### config.mk
export PLATFORM = ihp-sg13g2
export DESIGN_NAME = ps2_host_tx
export DESIGN_NICKNAME = d
export VERILOG_FILES = /design/src/rtl/ps2_host_tx.sv
export SDC_FILE = /design/constraint.sdc
export NUM_CORES = 1
export LEC_CHECK = 0
export BUFFER_PORTS_ARGS = -buffer_cell sg13g2_buf_2
export CAP_MARGIN = 20
export CELL_PAD_IN_SITES_DETAIL_PLACEMENT = 1
export CELL_PAD_IN_SITES_GLOBAL_PLACEMENT = 2
export CORE_ASPECT_RATIO = 1.4
export CORE_MARGIN = 24
export CORE_UTILIZATION = 37
export DETAILED_ROUTE_END_ITERATION = 6
export PLACE_DENSITY_LB_ADDON = 0.12
export SLEW_MARGIN = 10
export SYNTH_ARGS = -nofsm -noshare
export SYNTH_HDL_FRONTEND = slang
export SYNTH_SLANG_ARGS = --single-unit
### constraint.sdc
create_clock -name clk -period 1.4 [get_ports clk]
set_input_delay 0.14 -clock clk [delete_from_list [all_inputs] [get_ports clk]]
set_output_delay 0.14 -clock clk [all_outputs]
set_load 0.02 [all_outputs]
### src/rtl/ps2_host_tx.sv
// PS/2 host-to-device command transmitter: inhibit, request-to-send, frame shift, ACK check.
// Define PS2_TX_GLITCH_FILTER_EN to debounce the PS/2 clock before edge detection.
module ps2_host_tx #(
  parameter int INHIBIT_CYCLES = 5000,
  parameter int TIMEOUT_CYCLES = 750000,
  parameter int FILTER_LEN     = 8
) (
  input  logic       clk,
  input  logic       clrn,
  input  logic [7:0] tx_data,
  input  logic       tx_start,
  input  logic       ps2_clk_i,
  input  logic       ps2_data_i,
  output logic       ps2_clk_oe,
  output logic       ps2_data_oe,
  output logic       busy,
  output logic       done,
  output logic       ack_err
);

  localparam int IW = $clog2(INHIBIT_CYCLES) + 1;
  localparam int TW = $clog2(TIMEOUT_CYCLES) + 1;

  typedef enum logic [2:0] {
    S_IDLE, S_INHIBIT, S_REQ, S_SHIFT, S_ACK, S_WAIT, S_DONE
  } state_t;

  state_t          state, state_nx;
  logic [1:0]      clk_sync, data_sync;
  logic            clk_lvl, clk_prev, fall, data_s;
  logic [8:0]      frame;
  logic            data_drv;
  logic [3:0]      bit_cnt;
  logic [IW-1:0]   inh_cnt;
  logic [TW-1:0]   to_cnt;
  logic            err;
  logic            to_hit, on_line, accept;

  // Two-flop synchronisers; idle line is high so reset to 1.
  always_ff @(posedge clk or negedge clrn) begin
    if (!clrn) begin
      clk_sync  <= 2'b11;
      data_sync <= 2'b11;
    end else begin
      clk_sync  <= {clk_sync[0], ps2_clk_i};
      data_sync <= {data_sync[0], ps2_data_i};
    end
  end

  assign data_s = data_sync[1];

`ifdef PS2_TX_GLITCH_FILTER_EN
  logic [FILTER_LEN-1:0] flt;

  // Level only moves after FILTER_LEN identical samples.
  always_ff @(posedge clk or negedge clrn) begin
    if (!clrn) begin
      flt     <= '1;
      clk_lvl <= 1'b1;
    end else begin
      flt <= {flt[FILTER_LEN-2:0], clk_sync[1]};
      if (&flt)
        clk_lvl <= 1'b1;
      else if (~|flt)
        clk_lvl <= 1'b0;
    end
  end
`else
  logic unused_cfg;
  assign unused_cfg = |FILTER_LEN;
  assign clk_lvl    = clk_sync[1];
`endif

  // Edge detector on the (optionally filtered) clock level.
  always_ff @(posedge clk or negedge clrn) begin
    if (!clrn) clk_prev <= 1'b1;
    else       clk_prev <= clk_lvl;
  end

  assign fall    = clk_prev & ~clk_lvl;
  assign on_line = (state == S_SHIFT) || (state == S_ACK) ||
                   (state == S_WAIT);
  assign to_hit  = on_line && (to_cnt >= TW'(TIMEOUT_CYCLES));
  assign accept  = (state == S_IDLE) && tx_start;

  // State register.
  always_ff @(posedge clk or negedge clrn) begin
    if (!clrn) state <= S_IDLE;
    else       state <= state_nx;
  end

  // Next state and pad/handshake outputs.
  always_comb begin
    state_nx    = state;
    ps2_clk_oe  = 1'b0;
    ps2_data_oe = 1'b0;
    busy        = 1'b1;
    done        = 1'b0;
    unique case (state)
      S_IDLE: begin
        busy = 1'b0;
        if (tx_start) state_nx = S_INHIBIT;
      end
      S_INHIBIT: begin
        ps2_clk_oe = 1'b1;
        if (inh_cnt == IW'(INHIBIT_CYCLES - 1))
          state_nx = S_REQ;
      end
      S_REQ: begin
        ps2_clk_oe  = 1'b1;
        ps2_data_oe = 1'b1;
        state_nx    = S_SHIFT;
      end
      S_SHIFT: begin
        ps2_data_oe = data_drv;
        if (fall && bit_cnt == 4'd9) state_nx = S_ACK;
      end
      S_ACK: begin
        if (fall) state_nx = S_WAIT;
      end
      S_WAIT: begin
        if (clk_lvl && data_s) state_nx = S_DONE;
      end
      S_DONE: begin
        busy     = 1'b0;
        done     = 1'b1;
        state_nx = S_IDLE;
      end
      default: state_nx = S_IDLE;
    endcase
    if (to_hit) begin
      ps2_data_oe = 1'b0;
      state_nx    = S_DONE;
    end
  end

  // Frame shifter, counters and error flag.
  always_ff @(posedge clk or negedge clrn) begin
    if (!clrn) begin
      frame    <= '0;
      data_drv <= 1'b0;
      bit_cnt  <= '0;
      inh_cnt  <= '0;
      to_cnt   <= '0;
      err      <= 1'b0;
    end else begin
      if (accept) begin
        frame   <= {1'b1, ~^tx_data, tx_data};
        err     <= 1'b0;
        inh_cnt <= '0;
        bit_cnt <= '0;
      end
      if (state == S_INHIBIT)
        inh_cnt <= inh_cnt + IW'(1);
      if (state == S_REQ) begin
        data_drv <= 1'b1;
        bit_cnt  <= '0;
      end
      if (state == S_SHIFT && fall) begin
        data_drv <= ~frame[0];
        frame    <= {1'b0, frame[8:1]};
        if (bit_cnt != 4'd9) bit_cnt <= bit_cnt + 4'd1;
      end
      if (state == S_ACK && fall && data_s)
        err <= 1'b1;
      if (fall || state == S_REQ)
        to_cnt <= '0;
      else if (on_line && to_cnt < TW'(TIMEOUT_CYCLES))
        to_cnt <= to_cnt + TW'(1);
      if (to_hit)
        err <= 1'b1;
      if (state == S_DONE || state == S_IDLE)
        data_drv <= 1'b0;
    end
  end

  assign ack_err = err;

endmodule

==> results of run 1 <==
[layout by cell type, fill, tap and decap left out, types with 7 or more instances in the layout]
cell and instances:
sg13g2_buf_16 16, sg13g2_buf_1 38, sg13g2_nor2b_1 7, sg13g2_nor2_1 21
sg13g2_dfrbpq_1 58, sg13g2_a21oi_1 28, sg13g2_or3_1 11, sg13g2_nand4_1 9
sg13g2_and2_1 13, sg13g2_buf_2 28, sg13g2_o21ai_1 38, sg13g2_inv_1 20
sg13g2_nand2b_1 11, sg13g2_a22oi_1 11, sg13g2_a21o_1 9, sg13g2_nand3_1 21
sg13g2_xnor2_1 11, sg13g2_nand2_1 41
[final cells by class]
type,count,area share
Timing Repair Buffer,69,0.0820
Inverter,14,0.0108
Clock inverter,6,0.00464
Clock buffer,17,0.106
Sequential cell,58,0.404
Multi-Input combinational cell,276,0.392
[what timing repair did]
action	CTS	global route
endpoints found under the hold margin	2	0
setup endpoints to repair	1	29
gates resized for setup	1	11
pin swaps	0	5
setup buffers	0	3
hold buffers	2	0
[stage by stage]
step | utilization | hold slack [ps]
floorplan | - | 184
global placement | 0.406 | 189
detailed placement | 0.406 | 189
CTS | 0.460 | 39.0
global route | 0.464 | 42.6
finish | 0.464 | 56.3
[flip-flops by register name, summed over array words and instances (netlist names)]
name,count
frame,9
bit_cnt,4
inh_cnt,14
clk_prev,1
ack_err,1
to_cnt,21
data_drv,1
clk_sync,2
data_sync,2
state,3
[Yosys cell counts (all sizes together)]
cell and number:
and2 15, buf 17, or2 4, nand2 41
nor2 24, a21oi 30, and4 5, inv 14
a21o 9, xor2 3, mux2 5, dfrbpq 58
nor4 5, nand2b 11, xnor2 11, a221oi 4
nand3 21, nor3 5, or3 11, or4 2
a22oi 11, nand3b 5, o21ai 38, nor2b 7
nand4 9
[routing by layer]
metal | vias up | GRT usage
Metal1 | 1478 | -
Metal2 | 1274 | 0.144
Metal3 | 30 | 0.0771
Metal4 | 2 | 0.000447
Metal5 | - | 0
[cell families (layout without fill, tap and decap cells)]
logic type / Yosys count / in the layout / share of synthesized area
mux: 5 / 5 / 0.0156
compound gates: 92 / 92 / 0.156
flops: 58 / 58 / 0.488
xor+xnor: 14 / 14 / 0.0349
buf+inv: 31 / 106 / 0.0436
simple gates: 165 / 165 / 0.262
[how the worst min path moves through the flow]
stage | start | endpoint | slack [ps]
6_report | tx_data[7] | frame[7] | 60
5_1_grt | tx_data[7] | frame[7] | 40
4_1_cts | tx_data[7] | frame[7] | 40
3_5_place_dp | clk_sync[0] | clk_sync[1] | 190
3_3_place_gp | clk_sync[0] | clk_sync[1] | 190
2_1_floorplan | clk_sync[0] | clk_sync[1] | 180
[tightest hold or removal path, cell delays in order]
cell	delay, ps
sg13g2_buf_2	60
sg13g2_a22oi_1	50
sg13g2_nand2_1	30
[report_power, final]
part / internal [W] / switching [W]
logic: 0.000569 / 0.000894
registers: 0.00268 / 0.000157
clock network: 0.00172 / 0.000637
total: 0.00497 / 0.00169
==> out/qor_table.md, run 1 <==
| Quantity | Reported | Unit |
| --- | --- | --- |
| Net count, final | 449 | - |
| Synth top area share | 0.488 | - |
| Port-buffer cells | 17 | - |
| Buffers plus inverters on the worst setup path | 1 | - |
| Most frequent cell on the critical path | sg13g2_a21oi_2 | - |
| Netlist cell types | 29 | - |
| Max Used Layer | Metal5 | - |
| Max Fclk | 764 | MHz |
| Destination of the critical timing path | ps2_data_oe | - |
| Number of synthesized register bits | 58 | - |
| Max-slew headroom at the worst pin | 0.881 | - |
| Placeable core region | 15200 | um2 |
| Tap cells | 0 | - |
| Root Driver | sg13g2_buf_8 | - |
| Number of global-route vias before repair | 2994 | - |
| Vias per cell | 6.33 | - |
| Length of routed Metal4 wiring | 226 | um |
| Inserted Clock Buffers | 17 | - |
| Cell Rows | 38 | - |
| Minimum setup slack after placement | 54.1 | ps |
| Maximum fanout along the worst path | 6 | - |
| Routed wire length | 11200 | um |
| Cell Pwr Density | 946 | nW/um2 |
| Mapped Area | 5820 | um2 |
| Number of pins exceeding their max-slew limit in the final report | 0 | - |
| First drt pass iteration count | 4 | - |
| Mean instance size in the synthesized netlist | 15.9 | um2 |
| Half-perimeter wire length after detailed placement | 8380 | um |
| Antenna diode count | 0 | - |
| First-pass GRT wire length | 18600 | um |
| Fin. Hold Viols | 0 | - |
| Launch instance of the worst register-to-register path | to_cnt[0] | - |
| Routed length on Metal2 | 6420 | um |
| Data required, critical path | 1260 | ps |
| Least-Margin Pin Slew | 298 | ps |
| Worst setup margin | 90.7 | ps |
| Starting DRC count in detailed routing | 105 | - |
| Maximum number of pins on one net before global-route repair | 17 | - |
| Worst r2r dst | to_cnt[15] | - |
| Ratio of cells with drive above 1 in the final layout | 0.127 | - |
| Total via count after detailed routing | 2784 | - |
| Number of stages on the worst setup path | 6 | - |
| Syn Inst Count | 365 | - |
| Post-Synthesis Net Count | 378 | - |
| Maximum number of buffers from clock root to sink | 2 | - |
| Main area contributors after synthesis | sg13g2_dfrbpq_1 49%, sg13g2_o21ai_1 5.9%, sg13g2_nand2_1 5.1%, sg13g2_a21oi_1 4.7%, sg13g2_nand3_1 3.3% | - |
| Overall die height | 196 | um |
| Clock insertion delay at the later pin of the skew report | 290 | ps |
| Area of the die | 30200 | um2 |
| Final critical delay including setup and external delays | 1310 | ps |
| Post-route clock skew | 2.78 | ps |
| Area added between synthesis and finish | 20.9 | % |
| Detail Route Metal3 WL | 4540 | um |
| CTS H-tree depth | 4 | - |
| Clock slew at the register clock pins of the worst setup and hold paths | 30 | ps |
| Power after layout | 0.00666 | W |
| Ports placed on the boundary | 18 | - |
| Slack of the worst reg-to-reg path | 120 | ps |
| Leakage | 509 | nW |
| Count of antenna-violating nets left after detailed routing | 0 | - |
| Final setup violation count | 0 | - |
| Global-route usage over all layers | 0.0535 | - |
| Wire per inst | 25.4 | um |
| Share of synthesized area occupied by flip-flops and latches | 0.488 | - |
| Non-filler instance count after layout | 440 | - |
| Flip-flop and latch area | 2840 | um2 |
| Post-Layout Inst Area | 7040 | um2 |
| Result of the run | finished, violations left | - |
| Leading area contributor after synthesis | sg13g2_dfrbpq_1 | - |
| Multi-input gate area | 2760 | um2 |
| Number of sinks driven by the clock tree | 58 | - |
| TNS Setup | 0 | ps |
| Setup CP Type | flip-flop to output pin | - |
| Gp weighted congestion | 0.477 | - |
| Max-cap viol count | 0 | - |
| Crit start category | flip-flop | - |
| Standard cell with the maximum stage delay on the critical path | sg13g2_dfrbpq_1 | - |
| Initial core utilization | 0.384 | - |
| RSZ-0062 raised after global routing | false | - |
| Nature of the critical path endpoint | output pin | - |
| Remaining global-route overflow | 0 | - |
| Cell depth of the worst min-delay path | 3 | - |
| Max-fanout violation count | 1 | - |
| Synthesis warning total | 1 | - |
| Peak per-stage delay on the critical path | 210 | ps |
| Worst hold path class | input port to flip-flop | - |
| Data arrival time of the critical path | 1170 | ps |
| Placed insts | 412 | - |
| Gate family responsible for the most delay along the worst path | compound AO/OA/AOI/OAI gates | - |
| CTS tree | done | - |
| Initial antenna violation count | 0 | - |
| Final-layout fill cell count | 1050 | - |
| Fraction of the cycle the final worst path needs | 0.935 | - |
| Depth of the worst register-to-register path | 6 | - |
| Violations in the final reports | fanout limit | - |
| List of cells traversed by the critical path | or3_1 -> a21o_1 -> a21oi_2 -> a21oi_2 -> nor2_2 -> buf_2 | - |
| DP Area | 6150 | um2 |
| Drt drc | 0 | - |
| Worst-case vdd ir drop | 10700 | uV |
| Launching element of the worst setup path | to_cnt[9] | - |
| Die outline width | 154 | um |
Note: power is estimated with default switching activity, not from simulation.
==> run 2, diff against run 1 <==
ABC_AREA = 1   (was unset)
CORE_UTILIZATION = 35   (was 37)
RECOVER_POWER = 25   (was unset)
==> run 2 against run 1 <==
  * The run still ends with fanout limit unresolved
  * Sequential cell count unchanged
  * Non-clock buffer count up 16
  * Setup slack worse by 79 ps
  * Via count decreased by 2.6%
  * Cell count up 8.4%
  * Worst hold slack got worse by 9.4 ps
  * Power rose by 1.6%
  * Highest routed layer unchanged
==> out/qor_table.md, run 2 <==
| Quantity | Reported | Unit | Change |
| --- | --- | --- | --- |
| Routed wire length | 11100 | um | -0.43% |
| Number of stages on the worst setup path | 9 | - | +3 |
| Leading area contributor after synthesis | sg13g2_dfrbpq_1 | - |  |
| Wire per inst | 23.4 | um | -8.2% |
| Final-layout fill cell count | 1085 | - | +3.3% |
| Inserted Clock Buffers | 17 | - | unchanged |
| Port-buffer cells | 17 | - | unchanged |
| Multi-input gate area | 2300 | um2 | -17% |
| Hold slack | 46.9 | ps | -9.42 ps |
| Leakage | 495 | nW | -2.7% |
| Crit start category | flip-flop | - |  |
| Synth top area share | 0.525 | - | +0.0366 |
| Flip-flop and latch area | 2850 | um2 | +0.32% |
| Depth of the worst register-to-register path | 9 | - | +3 |
| Net count, final | 486 | - | +8.2% |
| Most frequent cell on the critical path | sg13g2_nor3_2 | - |  |
| Prevailing post-synth register cell | sg13g2_dfrbpq_1 | - |  |
| Initial antenna violation count | 0 | - | unchanged |
| Register with the most flip-flops | to_cnt | - |  |
| Gate family responsible for the most delay along the worst path | simple AND/OR/NAND/NOR gates | - |  |
| Number of synthesized register bits | 58 | - | unchanged |
| Mapped Area | 5410 | um2 | -7.0% |
| Die outline width | 153 | um | -0.58% |
| Fraction of the cycle the final worst path needs | 0.992 | - | +0.0563 |
| Number of global-route vias before repair | 2842 | - | -5.1% |
| Peak per-stage delay on the critical path | 190 | ps | -20 ps |
| Mean instance size in the synthesized netlist | 14.5 | um2 | -9.2% |
| Ports placed on the boundary | 18 | - | unchanged |
| First drt pass iteration count | 4 | - | unchanged |
| Slack of the worst reg-to-reg path | 10 | ps | -110 ps |
| Ratio of cells with drive above 1 in the final layout | 0.174 | - | +0.0467 |
| Clock slew at the register clock pins of the worst setup and hold paths | 30 | ps | about the same |
| Total via count after detailed routing | 2713 | - | -2.6% |
| Result of the run | finished, violations left | - |  |
| Half-perimeter wire length after detailed placement | 8490 | um | +1.3% |
| Number of pins exceeding their max-slew limit in the final report | 0 | - | unchanged |
| Max-fanout violation count | 1 | - | unchanged |
| Most common cell in the netlist | sg13g2_inv_1 | - |  |
| Area of the die | 29900 | um2 | -1.2% |
| Final setup violation count | 0 | - | unchanged |
| Antenna diode count | 0 | - | unchanged |
| Finished Core Util | 0.464 | - | about the same |
| Initial core utilization | 0.360 | - | -0.0235 |
| Starting DRC count in detailed routing | 124 | - | +18% |
| Nature of the critical path endpoint | flip-flop | - |  |
| Post-Synthesis Net Count | 387 | - | +2.4% |
| Placeable core region | 15000 | um2 | -0.91% |
| Max-slew headroom at the worst pin | 0.905 | - | +0.0242 |
| Clock insertion delay at the later pin of the skew report | 290 | ps | about the same |
| Maximum fanout along the worst path | 3 | - | -3 |
| First-pass GRT wire length | 17500 | um | -5.6% |
| Gp weighted congestion | 0.490 | - | +2.7% |
| Cell Pwr Density | 970 | nW/um2 | +2.5% |
| Buffers plus inverters on the worst setup path | 0 | - | -1 |
| Vias per cell | 5.69 | - | -10% |
| Share of synthesized area occupied by flip-flops and latches | 0.525 | - | +0.0366 |
| List of cells traversed by the critical path | nand2_2 -> nor3_2 -> nand4_1 -> nor3_2 -> nand3_1 -> nor3_2 -> nor2b_2 -> nor2_2 -> nor2b_1 | - |  |
| Root Driver | sg13g2_buf_8 | - |  |
| Maximum number of pins on one net before global-route repair | 17 | - | unchanged |
| Cell Rows | 38 | - | unchanged |
| CTS tree | done | - |  |
| Global-route usage over all layers | 0.0525 | - | -0.000951 |
| Maximum number of buffers from clock root to sink | 2 | - | unchanged |
| Largest registers ranked by flip-flop count | to_cnt (21), inh_cnt (14), frame (9) | - |  |
| Synthesis warning total | 1 | - | unchanged |
| Count of antenna-violating nets left after detailed routing | 0 | - | unchanged |
| Number of flip-flops in the largest register | 21 | - | unchanged |
| Most frequent standard cell in the layout excluding fill and tap cells | sg13g2_inv_1 | - |  |
| Area added between synthesis and finish | 28.9 | % |  |
| Commonest cells after routing, fill and taps aside | 70 x sg13g2_inv_1, 62 x sg13g2_buf_1, 53 x sg13g2_dfrbpq_1 | - |  |
| Drt drc | 0 | - | unchanged |
| TNS Setup | 0 | ps | unchanged |
| Post-route clock skew | 5.17 | ps | +2.39 ps |
| Violations in the final reports | fanout limit | - |  |
| CTS H-tree depth | 4 | - | unchanged |
| Remaining global-route overflow | 0 | - | unchanged |
| Main area contributors after synthesis | sg13g2_dfrbpq_1 52%, sg13g2_nand2_1 7.2%, sg13g2_inv_1 6.5%, sg13g2_o21ai_1 6.2%, sg13g2_nor2_1 5.8% | - |  |
| RSZ-0062 raised after global routing | true | - |  |
| Worst-case vdd ir drop | 8460 | uV | -21% |
| Final critical delay including setup and external delays | 1390 | ps | +78.8 ps |
| Launching element of the worst setup path | to_cnt[0] | - |  |
| Destination of the critical timing path | to_cnt[17] | - |  |
| Data arrival time of the critical path | 1560 | ps | +390 ps |
| Standard cell with the maximum stage delay on the critical path | sg13g2_dfrbpq_2 | - |  |
| Power after layout | 0.00676 | W | +1.6% |
| Most numerous cell types in the synthesized netlist | 65 x sg13g2_inv_1, 58 x sg13g2_dfrbpq_1, 54 x sg13g2_nand2_1, 43 x sg13g2_nor2_1, 37 x sg13g2_o21ai_1 | - |  |
| Data required, critical path | 1570 | ps | +310 ps |
| Setup CP Type | flip-flop to flip-flop | - |  |
| Overall die height | 195 | um | -0.63% |
| Syn Inst Count | 374 | - | +2.5% |
| Launch instance of the worst register-to-register path | to_cnt[0] | - |  |
| Worst r2r dst | to_cnt[17] | - |  |
| Fin. Hold Viols | 0 | - | unchanged |
| Worst hold path class | input port to flip-flop | - |  |
| Number of sinks driven by the clock tree | 58 | - | unchanged |
| Netlist cell types | 22 | - | -24% |
| Max-cap viol count | 0 | - | unchanged |
| Least-Margin Pin Slew | 238 | ps | -60.7 ps |
| Max Fclk | 720 | MHz | -5.7% |
| Tap cells | 0 | - | unchanged |
| Cell depth of the worst min-delay path | 3 | - | unchanged |
[run 2: layout make-up]
type,count,area share
Multi-Input combinational cell,246,0.329
Inverter,65,0.0510
Clock buffer,17,0.107
Clock inverter,6,0.00468
Timing Repair Buffer,85,0.0993
Sequential cell,58,0.409
[run 2: stage by stage]
stage	instance area [um2]	setup slack, ps	instances
finish	6980	11.8	477
global route	6980	-120	477
CTS	6710	5.46	456
detailed placement	5880	-1.98	431
global placement	5880	12.5	431
floorplan	5410	179	374
[run 2: kinds of logic after synthesis]
| kind of cell | Yosys count | share of synthesized area |
|---|---|---|
| compound gates | 72 | 0.124 |
| xor+xnor | 7 | 0.0188 |
| buf+inv | 70 | 0.0727 |
| flops | 58 | 0.525 |
| simple gates | 167 | 0.259 |
[run 2: worst min-delay path by stage]
stage | start | to
after floorplan | clk_sync[0] | clk_sync[1]
after global placement | data_sync[0] | data_sync[1]
after detailed placement | data_sync[0] | data_sync[1]
after CTS | tx_data[6] | frame[6]
after global routing | tx_data[6] | frame[6]
final | tx_data[6] | frame[6]
[run 2: worst register-to-register path, stage by stage, from the launching register on]
cell             delay [ps]
sg13g2_dfrbpq_2         190
sg13g2_nand2_2           70
sg13g2_nor3_2           150
sg13g2_nand4_1          180
sg13g2_nor3_2           130
sg13g2_nand3_1          170
sg13g2_nor3_2           140
sg13g2_nor2b_2          150
sg13g2_nor2_2            40
sg13g2_nor2b_1           50
[run 2: power breakdown]
part           internal (W)  switching, W
sequential          0.00276      0.000147
clock               0.00172      0.000647
combinational      0.000565      0.000922
total               0.00505       0.00172
[run 2: what timing repair did]
item                                    4_1_cts  5_1_grt
hold buffers                                  2        0
endpoints found under the setup margin        2       34
setup buffers                                 0       22
gates resized for setup                       2       29
hold endpoints to repair                      2        0
pin swaps                                     0       23
[run 2: per-layer routing]
layer / GRT usage / vias up / wire length (um)
Metal3: 0.0729 / 28 / 4130
Metal4: 0.000450 / 2 / 183
Metal2: 0.145 / 1213 / 6830
Metal5: 0 / - / 1
Metal1: - / 1470 / -
